`src/rtl/spi_target_pkg.sv`:
```
// Shared types and constants for the SPI target endpoint.
package spi_target_pkg;

  typedef enum logic [1:0] {
    ST_IDLE,
    ST_ARMED,
    ST_SHIFT,
    ST_WAIT_DESELECT
  } spi_state_e;

  // Widest word the default idle pattern covers.
  localparam int          TX_IDLE_MAX_WIDTH = 64;
  localparam logic [63:0] TX_IDLE_ALL_ONES  = '1;

endpackage

```
`src/rtl/spi_target_pin_sync.sv`:
```
// Multi-flop synchronizer for one asynchronous SPI pin with registered
// rise/fall pulses. The level output is taken from the same delay register
// the edge compare uses, so a pin's level and its edge pulses stay aligned.
module spi_pin_sync #(
  parameter int   STAGES      = 2,
  parameter logic RESET_LEVEL = 1'b0
) (
  input  logic clk,
  input  logic rst,
  input  logic pin,
  output logic level,
  output logic rise,
  output logic fall
);

  logic [STAGES-1:0] sync;
  logic              dly;

  // Synchronizer chain, one extra delay stage and registered edge pulses.
  always_ff @(posedge clk) begin
    if (rst) begin
      sync <= {STAGES{RESET_LEVEL}};
      dly  <= RESET_LEVEL;
      rise <= 1'b0;
      fall <= 1'b0;
    end else begin
      sync <= {sync[STAGES-2:0], pin};
      dly  <= sync[STAGES-1];
      rise <= sync[STAGES-1] & ~dly;
      fall <= ~sync[STAGES-1] & dly;
    end
  end

  assign level = dly;

endmodule

```
`src/rtl/spi_target.sv`:
```
// SPI mode-0 target, MSB first, oversampled in the io_clock domain.
// Received words leave on a valid/ready stream; words to send arrive on a
// second valid/ready stream through a one-word holding register.
// The pad-level IOBUF is driven with T = ~io_spi_misoEn and I = io_spi_miso.
//
//   state            | meaning
//   -----------------+--------------------------------------------------
//   ST_IDLE          | deselected, waiting for ss to fall
//   ST_ARMED         | reserved encoding, never entered; falls back to IDLE
//   ST_SHIFT         | frame active, shifting on sclk edges
//   ST_WAIT_DESELECT | after reset: wait for ss high before accepting frames
module spi_target
  import spi_target_pkg::*;
#(
  parameter int                    DATA_WIDTH  = 8,
  parameter int                    SYNC_STAGES = 2,
  parameter logic [DATA_WIDTH-1:0] TX_IDLE     = TX_IDLE_ALL_ONES[DATA_WIDTH-1:0]
) (
  input  logic                  io_clock,
  input  logic                  io_reset,
  input  logic                  io_spi_sclk,
  input  logic                  io_spi_ss,
  input  logic                  io_spi_mosi,
  output logic                  io_spi_miso,
  output logic                  io_spi_misoEn,
  output logic                  io_rx_valid,
  input  logic                  io_rx_ready,
  output logic [DATA_WIDTH-1:0] io_rx_payload,
  input  logic                  io_tx_valid,
  output logic                  io_tx_ready,
  input  logic [DATA_WIDTH-1:0] io_tx_payload,
  output logic                  io_status_overrun,
  output logic                  io_status_underrun,
  input  logic                  io_status_clear
);

  localparam int                CNT_W    = (DATA_WIDTH > 2) ? $clog2(DATA_WIDTH) : 1;
  localparam logic [CNT_W-1:0]  LAST_BIT = CNT_W'(DATA_WIDTH - 1);
  localparam int                SETTLE   = SYNC_STAGES + 1;
  localparam int                SETTLE_W = $clog2(SETTLE + 1);

  logic sclk_level_unused, sclk_rise, sclk_fall;
  logic ss_level, ss_rise, ss_fall;
  logic mosi_level, mosi_rise_unused, mosi_fall_unused;

  spi_pin_sync #(.STAGES(SYNC_STAGES), .RESET_LEVEL(1'b0)) u_sclk_sync (
    .clk   (io_clock),
    .rst   (io_reset),
    .pin   (io_spi_sclk),
    .level (sclk_level_unused),
    .rise  (sclk_rise),
    .fall  (sclk_fall)
  );

  spi_pin_sync #(.STAGES(SYNC_STAGES), .RESET_LEVEL(1'b1)) u_ss_sync (
    .clk   (io_clock),
    .rst   (io_reset),
    .pin   (io_spi_ss),
    .level (ss_level),
    .rise  (ss_rise),
    .fall  (ss_fall)
  );

  spi_pin_sync #(.STAGES(SYNC_STAGES), .RESET_LEVEL(1'b0)) u_mosi_sync (
    .clk   (io_clock),
    .rst   (io_reset),
    .pin   (io_spi_mosi),
    .level (mosi_level),
    .rise  (mosi_rise_unused),
    .fall  (mosi_fall_unused)
  );

  spi_state_e                state, state_next;
  logic [SETTLE_W-1:0]       settle_cnt;
  logic                      settle_done;
  logic                      start_frame, drop_frame, rx_step, tx_step;
  logic [CNT_W-1:0]          bit_cnt;
  logic                      reload;
  logic [DATA_WIDTH-2:0]     rx_shift;
  logic [DATA_WIDTH-1:0]     rx_word;
  logic                      word_done;
  logic [DATA_WIDTH-2:0]     tx_shift;
  logic [DATA_WIDTH-1:0]     tx_word;
  logic                      tx_load, tx_accept;
  logic                      tx_hold_full;
  logic [DATA_WIDTH-1:0]     tx_hold;
  logic                      miso, miso_en;
  logic                      rx_valid;
  logic [DATA_WIDTH-1:0]     rx_payload;
  logic                      overrun, underrun;
  logic                      overrun_set, underrun_set;

  // The synchronizers come out of reset claiming ss=1; the real pin level
  // only reaches ss_level SETTLE cycles later, so WAIT_DESELECT must not
  // trust ss_level before this down-counter hits its terminal count.
  always_ff @(posedge io_clock) begin
    if (io_reset) begin
      settle_cnt <= SETTLE_W'(SETTLE);
    end else if (settle_cnt != '0) begin
      settle_cnt <= settle_cnt - SETTLE_W'(1);
    end
  end

  assign settle_done = (settle_cnt == '0);

  // State register.
  always_ff @(posedge io_clock) begin
    if (io_reset) begin
      state <= ST_WAIT_DESELECT;
    end else begin
      state <= state_next;
    end
  end

  // Next-state and per-cycle frame controls; ss rise outranks a
  // coincident sclk fall so a frame's closing edge does not load a word.
  always_comb begin
    state_next  = state;
    start_frame = 1'b0;
    drop_frame  = 1'b0;
    rx_step     = 1'b0;
    tx_step     = 1'b0;
    if (ss_rise) begin
      state_next = ST_IDLE;
      drop_frame = 1'b1;
    end else begin
      case (state)
        ST_WAIT_DESELECT: begin
          if (settle_done && ss_level) state_next = ST_IDLE;
        end
        ST_IDLE: begin
          if (ss_fall) begin
            state_next  = ST_SHIFT;
            start_frame = 1'b1;
          end
        end
        ST_SHIFT: begin
          rx_step = sclk_rise;
          tx_step = sclk_fall;
        end
        default: state_next = ST_IDLE;
      endcase
    end
  end

  assign rx_word      = {rx_shift, mosi_level};
  assign word_done    = rx_step && (bit_cnt == LAST_BIT);
  assign tx_load      = start_frame | (tx_step & reload);
  assign tx_word      = tx_hold_full ? tx_hold : TX_IDLE;
  assign tx_accept    = io_tx_valid & ~tx_hold_full;
  assign underrun_set = tx_load & ~tx_hold_full;
  assign overrun_set  = word_done & rx_valid & ~io_rx_ready;

  // Shift datapath: bit counter, RX/TX shifters and the registered MISO pin.
  // tx_shift holds only the bits still to send; the MSB goes straight to MISO.
  always_ff @(posedge io_clock) begin
    if (io_reset) begin
      miso     <= 1'b0;
      miso_en  <= 1'b0;
      bit_cnt  <= '0;
      reload   <= 1'b0;
      rx_shift <= '0;
      tx_shift <= '0;
    end else if (drop_frame) begin
      miso     <= 1'b0;
      miso_en  <= 1'b0;
      bit_cnt  <= '0;
      reload   <= 1'b0;
    end else if (start_frame) begin
      tx_shift <= tx_word[DATA_WIDTH-2:0];
      miso     <= tx_word[DATA_WIDTH-1];
      miso_en  <= 1'b1;
      bit_cnt  <= '0;
      reload   <= 1'b0;
    end else if (rx_step) begin
      rx_shift <= rx_word[DATA_WIDTH-2:0];
      if (bit_cnt == LAST_BIT) begin
        bit_cnt <= '0;
        reload  <= 1'b1;
      end else begin
        bit_cnt <= bit_cnt + CNT_W'(1);
      end
    end else if (tx_step) begin
      if (reload) begin
        tx_shift <= tx_word[DATA_WIDTH-2:0];
        miso     <= tx_word[DATA_WIDTH-1];
        reload   <= 1'b0;
      end else begin
        tx_shift <= tx_shift << 1;
        miso     <= tx_shift[DATA_WIDTH-2];
      end
    end
  end

  // TX holding register; a word accepted during a load waits for the next one.
  always_ff @(posedge io_clock) begin
    if (io_reset) begin
      tx_hold_full <= 1'b0;
      tx_hold      <= '0;
    end else begin
      if (tx_accept) tx_hold <= io_tx_payload;
      if (tx_load) begin
        tx_hold_full <= tx_accept;
      end else if (tx_accept) begin
        tx_hold_full <= 1'b1;
      end
    end
  end

  // RX holding register; a completed word is dropped only if the old one stays.
  always_ff @(posedge io_clock) begin
    if (io_reset) begin
      rx_valid   <= 1'b0;
      rx_payload <= '0;
    end else if (word_done && (!rx_valid || io_rx_ready)) begin
      rx_valid   <= 1'b1;
      rx_payload <= rx_word;
    end else if (rx_valid && io_rx_ready) begin
      rx_valid <= 1'b0;
    end
  end

  // Sticky status flags; a set in the same cycle as a clear wins.
  always_ff @(posedge io_clock) begin
    if (io_reset) begin
      overrun  <= 1'b0;
      underrun <= 1'b0;
    end else begin
      overrun  <= overrun_set  | (overrun  & ~io_status_clear);
      underrun <= underrun_set | (underrun & ~io_status_clear);
    end
  end

  assign io_spi_miso        = miso;
  assign io_spi_misoEn      = miso_en;
  assign io_rx_valid        = rx_valid;
  assign io_rx_payload      = rx_payload;
  assign io_tx_ready        = ~tx_hold_full;
  assign io_status_overrun  = overrun;
  assign io_status_underrun = underrun;

endmodule

```
`config.mk`:
```
export PLATFORM = ihp-sg13g2
export DESIGN_NAME = spi_target
export DESIGN_NICKNAME = d
export VERILOG_FILES = /design/src/rtl/spi_target_pkg.sv /design/src/rtl/spi_target_pin_sync.sv /design/src/rtl/spi_target.sv
export SDC_FILE = /design/constraint.sdc
export NUM_CORES = 1
export LEC_CHECK = 0
export ABC_AREA = 1
export BUFFER_PORTS_ARGS = -buffer_cell sg13g2_buf_4
export CORE_ASPECT_RATIO = 1.4
export CORE_MARGIN = 24
export CORE_UTILIZATION = 40
export CTS_BUF_LIST = sg13g2_buf_16
export CTS_CLUSTER_SIZE = 4
export DETAILED_ROUTE_END_ITERATION = 8
export PLACE_DENSITY_LB_ADDON = 0.25
export SYNTH_ARGS = -nofsm -noshare
export SYNTH_HDL_FRONTEND = slang
export SYNTH_HIERARCHICAL = 1
export SYNTH_SLANG_ARGS = --single-unit
```
`constraint.sdc`:
```
create_clock -name io_clock -period 1.45 [get_ports io_clock]
set_clock_uncertainty 0.2 [all_clocks]
set_input_delay 0.0725 -clock io_clock [delete_from_list [all_inputs] [get_ports io_clock]]
set_output_delay 0.0725 -clock io_clock [all_outputs]
set_load 0.02 [all_outputs]
```
`ihp-sg13g2_excerpts/config.mk`:
```
# Excerpt of ihp-sg13g2/config.mk
# A value set with ?= is a default, which the design's own settings replace.
export DONT_USE_CELLS += \
sg13g2_lgcp_1 \
sg13g2_sighold \
sg13g2_slgcp_1 \
sg13g2_dfrbp_2
export CORE_MARGIN ?= 17.5
export PLACE_DENSITY ?= 0.65
export MIN_ROUTING_LAYER    ?= Metal2
export MAX_ROUTING_LAYER    ?= Metal5
```
`ihp-sg13g2_excerpts/tech.lef`:
```
# Excerpt of ihp-sg13g2/lef/sg13g2_tech.lef
LAYER Metal1
  TYPE ROUTING ;
  DIRECTION HORIZONTAL ;
  PITCH 0.42 ;
  WIDTH 0.16 ;
END Metal1
LAYER Metal2
  TYPE ROUTING ;
  DIRECTION VERTICAL ;
  PITCH 0.48 ;
  WIDTH 0.20 ;
END Metal2
LAYER Metal3
  TYPE ROUTING ;
  DIRECTION HORIZONTAL ;
  PITCH 0.42 ;
  WIDTH 0.20 ;
END Metal3
LAYER Metal4
  TYPE ROUTING ;
  DIRECTION VERTICAL ;
  PITCH 0.48 ;
  WIDTH 0.20 ;
END Metal4
LAYER Metal5
  TYPE ROUTING ;
  DIRECTION HORIZONTAL ;
  PITCH 0.42 ;
  WIDTH 0.20 ;
END Metal5
# Excerpt of ihp-sg13g2/lef/sg13g2_stdcell.lef
SITE CoreSite
  CLASS CORE ;
  SIZE 0.48 BY 3.78 ;
END CoreSite
```
`ihp-sg13g2_excerpts/setRC.tcl`:
```
# Excerpt of ihp-sg13g2/setRC.tcl
# Resistance in kohm and capacitance in pF, per um of wire. Final timing uses extracted values instead.
set_layer_rc -layer Metal2 -resistance 2.53519E-03 -capacitance 1.69121E-04
set_layer_rc -layer Metal3 -resistance 1.54329E-03 -capacitance 1.82832E-04
set_layer_rc -layer Metal4 -resistance 6.31424E-04 -capacitance 1.66454E-04
set_layer_rc -layer Metal5 -resistance 6.84051E-04 -capacitance 8.57431E-05
set_wire_rc -signal -resistance 2.07259E-03 -capacitance 1.73072E-04
set_wire_rc -clock -resistance 2.48603E-03 -capacitance 1.44812E-04
```
`ihp-sg13g2_excerpts/cells.lib`:
```
/* Parts of the Liberty data used for synthesis and timing (excerpt, values as in the source). It
   holds, for a selection of cell families, the type with the most instances after synthesis of run
   1. Some cells of the worst setup path after layout of run 1 are included. Some of that path's
   arcs have their delay table, with only the index points near the path's slews and loads. Of an
   arc's conditions, only those that set its delay on the path are kept. The other tables are
   samples, cut to their first index points. Everything else is left out. */
/* ihp-sg13g2/lib/sg13g2_stdcell_typ_1p20V_25C.lib */
library (sg13g2_stdcell_typ_1p20V_25C) {
  delay_model : table_lookup;
  capacitive_load_unit (1,pf);
  leakage_power_unit : "1pW";
  time_unit : "1ns";
  voltage_unit : "1V";
  nom_temperature : 25;
  nom_voltage : 1.2;
  operating_conditions (sg13g2_stdcell_typ_1p20V_25C) {
    process : 1;
    temperature : 25;
    voltage : 1.2;
  }
  lu_table_template (TIMING_DELAY_7x7ds1) {
    variable_1 : input_net_transition;
    variable_2 : total_output_net_capacitance;
  }
  power_lut_template (passive_POWER_7x1ds1) {
    variable_1 : input_transition_time;
  }
  cell (sg13g2_a21oi_1) {
    area : 9.072;
    pin (Y) {
      direction : "output";
      function : "!((A1*A2)+B1)";
      max_capacitance : 0.3;
      timing () {
        related_pin : "B1";
        timing_sense : negative_unate;
        timing_type : combinational;
        when : "(A1 * !A2)";
        cell_rise (TIMING_DELAY_7x7ds1) {
          index_1 ("0.0186, 0.0966");
          index_2 ("0.001, 0.0234");
          values ( \
            "0.0442518, 0.177882", \
            "0.0714742, 0.213119" \
          );
        }
      }
    }
    pin (A1) {
      direction : "input";
      capacitance : 0.00301392;
    }
    pin (A2) {
      direction : "input";
      capacitance : 0.00304949;
    }
    pin (B1) {
      direction : "input";
      capacitance : 0.00287829;
    }
  }
  cell (sg13g2_buf_2) {
    area : 9.072;
    pin (X) {
      direction : "output";
      function : "A";
      max_capacitance : 0.6;
      timing () {
        related_pin : "A";
        timing_sense : positive_unate;
        timing_type : combinational;
        cell_rise (TIMING_DELAY_7x7ds1) {
          index_1 ("0.0186, 0.0966");
          index_2 ("0.001, 0.0468");
          values ( \
            "0.0560683, 0.126202", \
            "0.0935084, 0.164723" \
          );
        }
      }
    }
    pin (A) {
      direction : "input";
      capacitance : 0.00261926;
    }
  }
  cell (sg13g2_buf_4) {
    area : 14.5152;
    pin (X) {
      direction : "output";
      function : "A";
      max_capacitance : 1.2;
      timing () {
        related_pin : "A";
        timing_sense : positive_unate;
        timing_type : combinational;
        cell_fall (TIMING_DELAY_7x7ds1) {
          index_1 ("0.0186, 0.0966");
          index_2 ("0.001, 0.0936");
          values ( \
            "0.0624446, 0.126646", \
            "0.0998451, 0.165055" \
          );
        }
      }
    }
    pin (A) {
      direction : "input";
      capacitance : 0.00370215;
    }
  }
  cell (sg13g2_dfrbpq_1) {
    area : 48.9888;
    cell_leakage_power : 510.516;
    pin (Q) {
      direction : "output";
      function : "IQ";
      max_capacitance : 0.3;
    }
    pin (CLK) {
      direction : "input";
      capacitance : 0.00276968;
      internal_power () {
        rise_power (passive_POWER_7x1ds1) {
          index_1 ("0.0186, 0.0966");
          values ( \
            "0.0110468, 0.0106605" \
          );
        }
      }
    }
    pin (D) {
      direction : "input";
      capacitance : 0.00141962;
    }
    pin (RESET_B) {
      direction : "input";
      capacitance : 0.00508666;
    }
    ff (IQ,IQN) {
      clear : "RESET_B'";
      clocked_on : "CLK";
      next_state : "D";
    }
  }
  cell (sg13g2_dlygate4sd3_1) {
    area : 16.3296;
    pin (X) {
      direction : "output";
      function : "A";
      max_capacitance : 0.3;
      timing () {
        related_pin : "A";
        timing_sense : positive_unate;
        timing_type : combinational;
        cell_fall (TIMING_DELAY_7x7ds1) {
          index_1 ("0.0186, 0.0966, 0.174");
          index_2 ("0.001, 0.0234, 0.039");
          values ( \
            "0.35893, 0.437052, 0.476526", \
            "0.402075, 0.480173, 0.51913", \
            "0.438218, 0.516379, 0.555918" \
          );
        }
      }
    }
    pin (A) {
      direction : "input";
      capacitance : 0.00150175;
    }
  }
  cell (sg13g2_inv_4) {
    area : 10.8864;
    pin (Y) {
      direction : "output";
      function : "!(A)";
      max_capacitance : 1.2;
      timing () {
        related_pin : "A";
        timing_sense : negative_unate;
        timing_type : combinational;
        cell_rise (TIMING_DELAY_7x7ds1) {
          index_1 ("0.0186, 0.0966, 0.174");
          index_2 ("0.001, 0.0936");
          values ( \
            "0.01671, 0.0844096", \
            "0.031066, 0.126824", \
            "0.0379709, 0.16034" \
          );
        }
      }
    }
    pin (A) {
      direction : "input";
      capacitance : 0.0112211;
    }
  }
  cell (sg13g2_nand2_1) {
    area : 7.2576;
    cell_leakage_power : 81.2456;
    pin (Y) {
      direction : "output";
      function : "!(A*B)";
      max_capacitance : 0.3;
    }
    pin (A) {
      direction : "input";
      capacitance : 0.00288593;
    }
    pin (B) {
      direction : "input";
      capacitance : 0.00297812;
    }
  }
  cell (sg13g2_nor2_1) {
    area : 7.2576;
    cell_leakage_power : 82.9235;
    pin (Y) {
      direction : "output";
      function : "!(A+B)";
      max_capacitance : 0.3;
    }
    pin (A) {
      direction : "input";
      capacitance : 0.00304068;
    }
    pin (B) {
      direction : "input";
      capacitance : 0.00291906;
    }
  }
  cell (sg13g2_o21ai_1) {
    area : 9.072;
    pin (Y) {
      direction : "output";
      function : "!((A1+A2)*B1)";
      max_capacitance : 0.3;
      timing () {
        related_pin : "B1";
        timing_sense : negative_unate;
        timing_type : combinational;
        when : "(!A1 * A2)";
        cell_fall (TIMING_DELAY_7x7ds1) {
          index_1 ("0.0966, 0.174");
          index_2 ("0.001, 0.0234");
          values ( \
            "0.0513187, 0.164905", \
            "0.0623565, 0.198658" \
          );
        }
      }
    }
    pin (A1) {
      direction : "input";
      capacitance : 0.00337155;
    }
    pin (A2) {
      direction : "input";
      capacitance : 0.0033406;
    }
    pin (B1) {
      direction : "input";
      capacitance : 0.00320963;
    }
  }
}
```
* The excerpt's cells in the synthesized netlist of run 1
** Cells by type
- dfrbpq_1 :: number 59, area 2890.3 um^2
- nand2_1 :: number 36, area 261.3 um^2
- nor2_1 :: number 32, area 232.2 um^2
- a21oi_1 :: number 29, area 263.1 um^2
- o21ai_1 :: number 19, area 172.4 um^2
- inv_4 :: number 5, area 54.4 um^2
- buf_2 :: number 4, area 36.3 um^2
- buf_4 :: number 2, area 29.0 um^2
- other types (15) :: number 100, area 907.0 um^2
- all cells :: number 286, area 4846.1 um^2

* Worst setup path after layout of run 1, arc by arc
Loads are pin plus wire capacitance. Wire resistance can move a delay away from a plain table lookup.
** Start of the path
- Kind :: input to register
- Arrival at the input port :: 0.0725 ns
** Arcs
- dlygate4sd3_1 :: pins A to X, transitions fall to fall, wire delay to the input 0.0000 ns, input slew 0.0001 ns, load capacitance 0.0053 pF, cell delay 0.3636 ns, output arrival 0.4362 ns
- buf_4 :: pins A to X, transitions fall to fall, wire delay to the input 0.0001 ns, input slew 0.0432 ns, load capacitance 0.0383 pF, cell delay 0.0998 ns, output arrival 0.5361 ns
- inv_4 :: pins A to Y, transitions fall to rise, wire delay to the input 0.0007 ns, input slew 0.0431 ns, load capacitance 0.0408 pF, cell delay 0.0537 ns, output arrival 0.5905 ns
- buf_2 :: pins A to X, transitions rise to rise, wire delay to the input 0.0010 ns, input slew 0.0516 ns, load capacitance 0.0433 pF, cell delay 0.1364 ns, output arrival 0.7279 ns
- o21ai_1 :: pins B1 to Y, transitions rise to fall, wire delay to the input 0.0008 ns, input slew 0.0970 ns, load capacitance 0.0024 pF, cell delay 0.0585 ns, output arrival 0.7872 ns
- dlygate4sd3_1 :: pins A to X, transitions fall to fall, wire delay to the input 0.0000 ns, input slew 0.0409 ns, load capacitance 0.0047 pF, cell delay 0.3842 ns, output arrival 1.1714 ns
- a21oi_1 :: pins B1 to Y, transitions fall to rise, wire delay to the input 0.0000 ns, input slew 0.0416 ns, load capacitance 0.0033 pF, cell delay 0.0664 ns, output arrival 1.2379 ns
** End of the path
- Arrival :: 1.2379 ns
- Required time :: 1.3298 ns
- Slack :: 0.0919 ns

==> summary.md, run 1 <==
| Metric | Value |
|---|---|
| Antenna viol nets, final | 0 |
| Fin cells | 417 |
| VDD IR max | a little over 6 mV |
| CP bufs+invs | 5 |
| Die height | roughly 180 um |
| Place WS | between 0.1 and 0.15 ns |
| Total gr overflow | 0 |
| Starting Density | 0.4117 |
| Clock Latency Late Sink | 0.21 ns |
| Slew margin rel. | 0.8905 |
| Worst path max stage delay | 0.38 ns |
| Final Hold Viols | 0 |
| GPL Wtd Cong | 0.4755 |
| Avg Vias per Cell | 4.784 |
| Post-DP Area | 5561 um2 |
| Postcts setup bufs | 0 |
| Cell Rows | 33 |
| GRT Resource Usage Total | 0.04530 |
| Crit-path leading delay family | buffers and inverters |
| Critical path cell sequence | dlygate4sd3_1 > buf_4 > inv_4 > buf_2 > o21ai_1 > dlygate4sd3_1 > a21oi_1 |
| Cells after synthesis | 281 |
| Critical Path Fanout Max | 8 |
| Initial antenna violation count | 0 |
| DRC | 0 |
| PnR worst setup slack | 0.09188 ns |
| CP required | 1.33 ns |
| Clk slew on worst S/H paths | approximately 0.02 ns |
| Io pins | 30 |
| Number of global-route vias before repair | 2100 |
| Largest net degree at the start of global routing | 17 |
| CTS Root Cell | buf_16 |
| Pre-antenna DRT Iters | 4 |
| Area grow syn2layout | 40.96% |
| Vias | approximately 2000 |
| Dpl hpwl | 5.641 mm |
| Final Max Slew Viols | 0 |
| Hold Crit Class | flip-flop to flip-flop |
| Most used cell, CP | dlygate4sd3_1 |
| Synthesized area | 4708 um2 |
| Taps Inserted | 0 |
| Worst hold slack | 0.05395 ns |
| Nets | 428 |
| Max-fanout violation count | 1 |
| Slowest-stage cell, CP | dlygate4sd3_1 |
| RSZ-0062 raised after global routing | false |
| Tmin final | 1.358 ns |
| First DRT Iteration DRCs | 91 |
| Synth Warn # | 6 |
| Crit path launch type | input pin |
| Status | finished with violations |
| Clock buffer count from CTS | 17 |
| Setup TNS | 0 ns |
| Max Cap Viol | 0 |
| Core area | 11440 um2 |
| Clock Sinks | 57 |
| CTS tree | done |
| Total power | 4.623 mW |
| Post-layout util | 0.5804 |
| Setup CP Type | input pin to flip-flop |
| Final period util | 0.9366 |
| Endpoint class of the critical path | flip-flop |
| Final instance area | 6637 um2 |
| Ant. Diodes | 0 |
| Worst-margin pin slew | 0.2745 ns |
| Mean Syn Cell Area | 16.76 um2 |
| PD cells | 696.6 nW/um2 |
| Chip width | 139.7 um |
| Final wirelength | 7.475 mm |
| Leak | ~350 nW |
| Wire per inst | 17.93 um |
| Failing checks | fanout limit |
| Share of post-route cells with drive strength above 1 | 0.1583 |
| FMAX | 736.3 MHz |
| Port Buffers | 29 |
| Global-route wire length before repair | 12.29 mm |
| Dpl cells | between 300 and 400 |
| Final Setup Violations | 0 |
| Htree depth | 4 |
| Die area | 24640 um2 |
| Worst path arrival time | between 1 and 1.5 ns |
| Longest Clk Path Bufs | 2 |
==> flip-flops by register name (all words and copies together), names as in the netlist, 3 cells and up <==
| register | cells |
|---|---|
| io_rx_payload | 8 |
| tx_hold | 8 |
| rx_shift | 7 |
| tx_shift | 7 |
| bit_cnt | 3 |
==> routing by layer <==
layer | wire [um] | track usage | share of wire | vias to the layer above
Metal1 | - | - | - | 1167
Metal2 | 4446 | 0.1221 | 0.59 | 813
Metal3 | 2922 | 0.06528 | 0.39 | 15
Metal4 | 106 | 0.0007534 | 0.014 | 0
Metal5 | 0 | 0 | 0 | -
==> area by class of cell <==
| class | instances | area (um2) |
|---|---|---|
| clock buffer | 17 | 771.1 |
| clock inverter | 7 | 38.10 |
| fill | 620 | 4799 |
| inverter | 32 | 205.0 |
| multi-input combinational | 177 | 1551 |
| sequential | 57 | 2792 |
| tie | 57 | 413.7 |
| timing repair buffer | 70 | 865.5 |
==> worst register-to-register path: cells and delay by family (launching register included) <==
family,cells,stage delay [ns]
buffers and inverters,1,0.16
flip-flops,1,0.22
AND/OR/NAND/NOR,6,0.63
==> cells in the final DEF, fill, tap and decap left out, types with 2 or more instances in the layout <==
master / n
tiehi: 57
inv_1: 32
inv_4: 5
nor2_1: 32
buf_4: 29
dlygate4sd3_1: 16
a22oi_1: 5
nand2b_1: 5
o21ai_1: 19
dfrbpq_1: 57
buf_16: 17
nand3_1: 18
nor3_1: 8
nand2_2: 6
a21oi_1: 29
nor3_2: 5
buf_1: 24
nand2_1: 35
inv_2: 2
nor2b_1: 12
==> path summary, 6_finish.rpt <==
kind	endpoint	start	depth (start not counted)	slack (ns)
setup / recovery	tx_hold[5]	io_reset	7	0.09
hold / removal	u_mosi_sync/sync[1]	u_mosi_sync/sync[0]	1	0.05
setup reg to reg	tx_shift[3]	u_ss_sync/rise	7	0.12
hold reg to reg	u_mosi_sync/sync[1]	u_mosi_sync/sync[0]	1	0.05
==> report_power, final <==
| part | switching (mW) | internal, mW | total (mW) |
|---|---|---|---|
| combinational | 0.0829 | 0.0766 | 0.160 |
| clock | 0.582 | 1.70 | 2.28 |
| sequential | 0.0144 | 2.17 | 2.18 |
| total | 0.679 | 3.94 | 4.62 |
==> what timing repair did <==
action | in CTS | in global routing
endpoints found under the setup margin | 0 | 5
hold buffers | 16 | 0
endpoints found under the hold margin | 25 | 0
gates resized for setup | 0 | 2
(Power assumes the default switching activity.)
==> run 2: changes to the inputs <==
- ABC_AREA: 1 -> 0
- GPL_TIMING_DRIVEN: unset -> 0
==> summary.md, run 2 <==
| Metric | Value |
|---|---|
| Status | finished with violations |
| Failing checks | fanout limit |
| Avg Vias per Cell | 5.042 (+5.4%) |
| HP Start | io_reset |
| Vias | 1916 (-4.0%) |
| Dpl hpwl | 5.713 mm (+1.3%) |
| Crit path launch type | flip-flop |
| RSZ-0062 raised after global routing | false |
| Area of the multi-input gates | 1533 um2 (-1.2%) |
| Tmin final | 1.387 ns (+0.02880 ns) |
| Port Buffers | 29 (unchanged) |
| Leak | 318.3 nW (-8.4%) |
| Place WS | -0.1487 ns (-0.2731 ns) |
| Most frequent cells in the layout | tiehi (57), dfrbpq_1 (56), nand2_1 (37) |
| Register area | 2794 um2 (about the same) |
| Cells after synthesis | 244 (-13%) |
| Final Hold Viols | 0 (unchanged) |
| Slew margin rel. | 0.8395 (-0.05105) |
| PD cells | 705.2 nW/um2 (+1.2%) |
| VDD IR max | 5.982 mV (-0.97%) |
| Setup CP Type | flip-flop to flip-flop |
| Share of post-route cells with drive strength above 1 | 0.1605 (+0.002253) |
| Io pins | 30 (unchanged) |
| Crit path to | tx_shift[3] |
| Initial antenna violation count | 0 (unchanged) |
| Total power | 4.610 mW (-0.29%) |
| Worst path arrival time | 1.27 ns (+0.03 ns) |
| Cell Rows | 32 (-3.0%) |
| Worst-margin pin slew | 0.4025 ns (+0.1280 ns) |
| Cells on worst reg2reg path | 8 (+1) |
| GPL Wtd Cong | 0.5020 (+5.6%) |
| Critical Path Fanout Max | 8 (unchanged) |
| Area grow syn2layout | 45.11% |
| Ant. Diodes | 0 (unchanged) |
| Pre-antenna DRT Iters | 5 (+1) |
| Max Cap Viol | 0 (unchanged) |
| Number of global-route vias before repair | 2032 (-3.2%) |
| Hold Crit Class | input pin to flip-flop |
| Core area | 10800 um2 (-5.6%) |
| Critical Path Start | state[1] |
| Chip width | 137.7 um (-1.4%) |
| Most common library cell in the layout ignoring fill and taps | tiehi |
| Nets | 391 (-8.6%) |
| Final wirelength | 7.608 mm (+1.8%) |
| Fin cells | 380 (-8.9%) |
| Worst r2r src | state[1] |
| Longest Clk Path Bufs | 2 (unchanged) |
| Endpoint class of the critical path | flip-flop |
| Post-DP Area | 5383 um2 (-3.2%) |
| DRC | 0 (unchanged) |
| PnR worst setup slack | 0.06309 ns (-0.02880 ns) |
| CP required | 1.33 ns (about the same) |
| Final instance area | 6537 um2 (-1.5%) |
| Largest net degree at the start of global routing | 17 (unchanged) |
| Die area | 23900 um2 (-3.0%) |
| First DRT Iteration DRCs | 92 (+1.1%) |
| CTS Root Cell | buf_16 |
| Starting Density | 0.4172 (+0.005462) |
| Wire per inst | 20.02 um (+12%) |
| Synth Warn # | 6 (unchanged) |
| Final Setup Violations | 0 (unchanged) |
| Postcts setup bufs | 0 (unchanged) |
| Metal3 Routed Length | 3.329 mm (+14%) |
| Final Max Slew Viols | 0 (unchanged) |
| Dpl cells | 336 (-11%) |
| GRT Resource Usage Total | 0.04762 (+0.002325) |
| Worst hold slack | 0.001311 ns (-0.05263 ns) |
| FMAX | 721.0 MHz (-2.1%) |
| Setup TNS | 0 ns (unchanged) |
| Mean Syn Cell Area | 18.46 um2 (+10%) |
| WL Metal2 | 4.211 mm (-5.3%) |
| Taps Inserted | 0 (unchanged) |
| Global-route wire length before repair | 12.38 mm (+0.70%) |
| Clock Latency Late Sink | 0.21 ns (about the same) |
| Post-layout util | 0.6053 (+0.02498) |
| Synthesized area | 4505 um2 (-4.3%) |
| Final period util | 0.9565 (+0.01986) |
| Total gr overflow | 0 (unchanged) |
| Worst r2r dst | tx_shift[3] |
| R2R Setup Slk | 0.06 ns (-0.06 ns) |
| Htree depth | 4 (unchanged) |
| CTS tree | done |
| Max-fanout violation count | 1 (unchanged) |
| Clk slew on worst S/H paths | 0.02 ns (about the same) |
| Antenna viol nets, final | 0 (unchanged) |
| Die height | 173.6 um (-1.6%) |
| Metal4 routed WL | 66 um (-38%) |
| Clock buffer count from CTS | 17 (unchanged) |
| Fill cells | 552 (-11%) |
| Clock Sinks | 57 (unchanged) |
run 2: power by group:
group / internal, mW / switching [mW]
Sequential: 2.16 / 0.0161
Combinational: 0.0786 / 0.0727
Clock: 1.70 / 0.586
run 2: area by class of cell:
type | instances | area share
Buffer | 9 | 0.01388
Clock buffer | 17 | 0.1180
Clock inverter | 7 | 0.005828
Inverter | 11 | 0.009159
Multi-Input combinational cell | 163 | 0.2345
Sequential cell | 57 | 0.4274
Tie cell | 57 | 0.06328
Timing Repair Buffer | 59 | 0.1279
run 2: worst max-delay path, stage by stage, from the launching register on:
cell and delay, ns:
dfrbpq_2 0.23, nand2b_2 0.12, buf_4 0.12, a21o_1 0.11, buf_2 0.11, buf_4 0.11, buf_4 0.11, nand3_1 0.10
o21ai_1 0.05
run 2: routing by layer:
metal   global-route usage  vias up  part of all wire
Metal3             0.07493       23              0.44
Metal5                   0        -                 0
Metal2              0.1208      820              0.55
Metal1                   -     1073                 -
Metal4                   0        0            0.0087
run 2: repair_timing:
action                     CTS  global route
hold buffers                20             0
setup endpoints to repair    6             4
hold endpoints to repair    21             0
resized for setup            3             3
run 2: worst min-delay path by stage:
stage / to / slack (ns) / cells past startpoint
floorplan: u_mosi_sync/level / -0.08 / 1
global placement: u_mosi_sync/sync[0] / 0.03 / 2
detailed placement: u_sclk_sync/sync[0] / 0.03 / 2
CTS: u_ss_sync/level / 0.005 / 3
global route: u_ss_sync/level / 0.02 / 3
finish: u_ss_sync/level / 0.001 / 3
==> run 3: changes to the inputs <==
- CTS_BUF_LIST: sg13g2_buf_16 -> sg13g2_buf_2 sg13g2_buf_4 sg13g2_buf_8
==> summary.md, run 3 (synthesis results as in run 2) <==
| Metric | Value |
|---|---|
| Status | finished with violations |
| Failing checks | fanout limit |
| Critical Path Start | state[1] |
| Longest Clk Path Bufs | 2 (unchanged) |
| CTS Root Cell | buf_4 |
| CP required | 1.45 ns (+0.12 ns) |
| Clk slew on worst S/H paths | 0.03 ns (about the same) |
| RSZ-0062 raised after global routing | false |
| Leak | 326.2 nW (+2.5%) |
| Reg power frac | 0.597 (+0.126) |
| Register area | 2794 um2 (unchanged) |
| Critical path cell sequence | nand2b_2 > buf_4 > a21o_1 > buf_2 > buf_4 > buf_4 > nand3_1 > o21ai_1 |
| Setup TNS | 0 ns (unchanged) |
| Setup CP Type | flip-flop to flip-flop |
| Clock share of power | 0.359 (-0.137) |
| Largest net degree at the start of global routing | 17 (unchanged) |
| Wire per inst | 20.02 um (about the same) |
| Die area | 23900 um2 (unchanged) |
| R2R Setup Slk | 0.08 ns (about the same) |
| Most frequent cells in the layout | tiehi (57), dfrbpq_1 (56), nand2_1 (37) |
| Worst path max stage delay | 0.23 ns (about the same) |
| Worst r2r src | state[1] |
| Chip width | 137.7 um (unchanged) |
| CTS tree | done |
| GRT Resource Usage Total | 0.04824 (+0.0006212) |
| Most used cell, CP | buf_4 |
| Total gr overflow | 0 (unchanged) |
| Fill cells | 582 (+5.4%) |
| Final Setup Violations | 0 (unchanged) |
| Area of the multi-input gates | 1537 um2 (+0.24%) |
| Max-fanout violation count | 1 (unchanged) |
| Dpl hpwl | 5.713 mm (unchanged) |
| CP bufs+invs | 4 (unchanged) |
| Critical Path Fanout Max | 8 (unchanged) |
| Area grow syn2layout | 38.70% |
| Starting Density | 0.4172 (unchanged) |
| Final wirelength | 7.708 mm (+1.3%) |
| Taps Inserted | 0 (unchanged) |
| Combinational share of power | 0.044 (+0.011) |
| VDD IR max | 5.086 mV (-15%) |
| Max Cap Viol | 0 (unchanged) |
| Final Max Slew Viols | 0 (unchanged) |
| Pre-antenna DRT Iters | 4 (-1) |
| Htree depth | 4 (unchanged) |
| Worst r2r dst | tx_shift[4] |
| Final Hold Viols | 0 (unchanged) |
| Initial antenna violation count | 0 (unchanged) |
| Share of post-route cells with drive strength above 1 | 0.1688 (+0.008305) |
| Nets | 396 (+1.3%) |
| Dpl cells | 336 (unchanged) |
| Sw frac | 0.1509 (+0.004634) |
| Slowest-stage cell, CP | dfrbpq_2 |
| Die height | 173.6 um (unchanged) |
| Clock Latency Late Sink | 0.33 ns (+0.12 ns) |
| Power Internal | 3.082 mW (-22%) |
| Clock Sinks | 57 (unchanged) |
| Worst path arrival time | 1.38 ns (+0.11 ns) |
| GPL Wtd Cong | 0.5020 (unchanged) |
| Crit path to | tx_shift[4] |
| Global-route wire length before repair | 12.46 mm (+0.70%) |
| Avg Vias per Cell | 4.979 (-1.2%) |
| DRC | 0 (unchanged) |
| First DRT Iteration DRCs | 83 (-9.8%) |
| Clock buffer count from CTS | 17 (unchanged) |
| Sw Pwr | 548.0 uW (-19%) |
| Cells on worst reg2reg path | 8 (unchanged) |
| FMAX | 728.6 MHz (+1.0%) |
| Most common library cell in the layout ignoring fill and taps | tiehi |
| Hold Crit Class | flip-flop to flip-flop |
| Instance count on the critical path | 8 (unchanged) |
| Tmin final | 1.373 ns (-0.01438 ns) |
| Cell Rows | 32 (unchanged) |
| Worst-margin pin slew | 0.4102 ns (+0.007714 ns) |
| Final period util | 0.9466 (-0.009919) |
| Slew margin rel. | 0.8364 (-0.003076) |
| Port Buffers | 29 (unchanged) |
| Endpoint class of the critical path | flip-flop |
| Crit path launch type | flip-flop |
| PD cells | 581.0 nW/um2 (-18%) |
| Antenna viol nets, final | 0 (unchanged) |
| Crit-path leading delay family | buffers and inverters |
| Io pins | 30 (unchanged) |
| Number of global-route vias before repair | 2025 (-0.34%) |
| Core area | 10800 um2 (unchanged) |
| Fin cells | 385 (+1.3%) |
| Ant. Diodes | 0 (unchanged) |
| Vias | 1917 (+0.052%) |
[run 3: cell count changes in the layout (fill, tap and decap cells not counted)]
| cell | before | now |
|---|---|---|
| buf_8 | 0 | 16 |
| nor2b_2 | 4 | 5 |
| buf_1 | 11 | 8 |
| nor2b_1 | 6 | 5 |
| buf_4 | 34 | 35 |
| buf_16 | 17 | 0 |
| buf_2 | 3 | 6 |
| dlygate4sd3_1 | 20 | 25 |
[run 3: final cells by class]
cell class,instances,area share
buffer,9,0.01481
tie,57,0.06620
inverter,11,0.009582
sequential,57,0.4472
clock buffer,17,0.06272
clock inverter,7,0.006098
timing repair buffer,64,0.1475
multi-input combinational,163,0.2459
[run 3: how the worst min path moves through the flow]
stage                                   start                   to  slack, ns  cells past startpoint
after floorplan                      io_reset    u_mosi_sync/level      -0.08                      1
after global placement            io_spi_mosi  u_mosi_sync/sync[0]       0.03                      2
after detailed placement          io_spi_sclk  u_sclk_sync/sync[0]       0.03                      2
after CTS                 u_sclk_sync/sync[1]     u_sclk_sync/fall       0.06                      1
after global routing      u_sclk_sync/sync[0]  u_sclk_sync/sync[1]       0.07                      1
final                     u_sclk_sync/sync[1]     u_sclk_sync/fall       0.05                      1
[run 3: through the flow]
stage	power (mW)	area [um2]	setup WS, ns	hold slack, ns	utilization
3_3_place_gp	2.294	5311	0.1798	0.02699	0.4918
4_1_cts	3.650	6227	0.008854	0.05891	0.5766
2_1_floorplan	2.248	4890	0.3154	-0.07710	-
5_1_grt	3.749	6249	0.008982	0.06612	0.5786
3_5_place_dp	2.303	5383	-0.1487	0.02877	0.4985
6_report	3.631	6249	0.07747	0.05493	0.5786
[run 3: power groups by stage]
stage | Combinational [mW] | Sequential, mW | Clock, mW
global route | 0.178 | 2.17 | 1.40
detailed placement | 0.116 | 2.19 | 0
global placement | 0.108 | 2.19 | 0
finish | 0.161 | 2.17 | 1.30
floorplan | 0.0668 | 2.18 | 0
CTS | 0.157 | 2.17 | 1.33
[run 3: repair_timing]
action	4_1_cts	5_1_grt
gates resized for setup	3	7
endpoints found under the setup margin	6	20
hold buffers	25	0
endpoints found under the hold margin	26	0
setup buffers	0	0
[run 3: metal layers]
metal	routed length, um	part of all wire	GRT usage
Metal4	103	0.013	0
Metal5	0	0	0
Metal3	3276	0.43	0.07174
Metal2	4329	0.56	0.1279
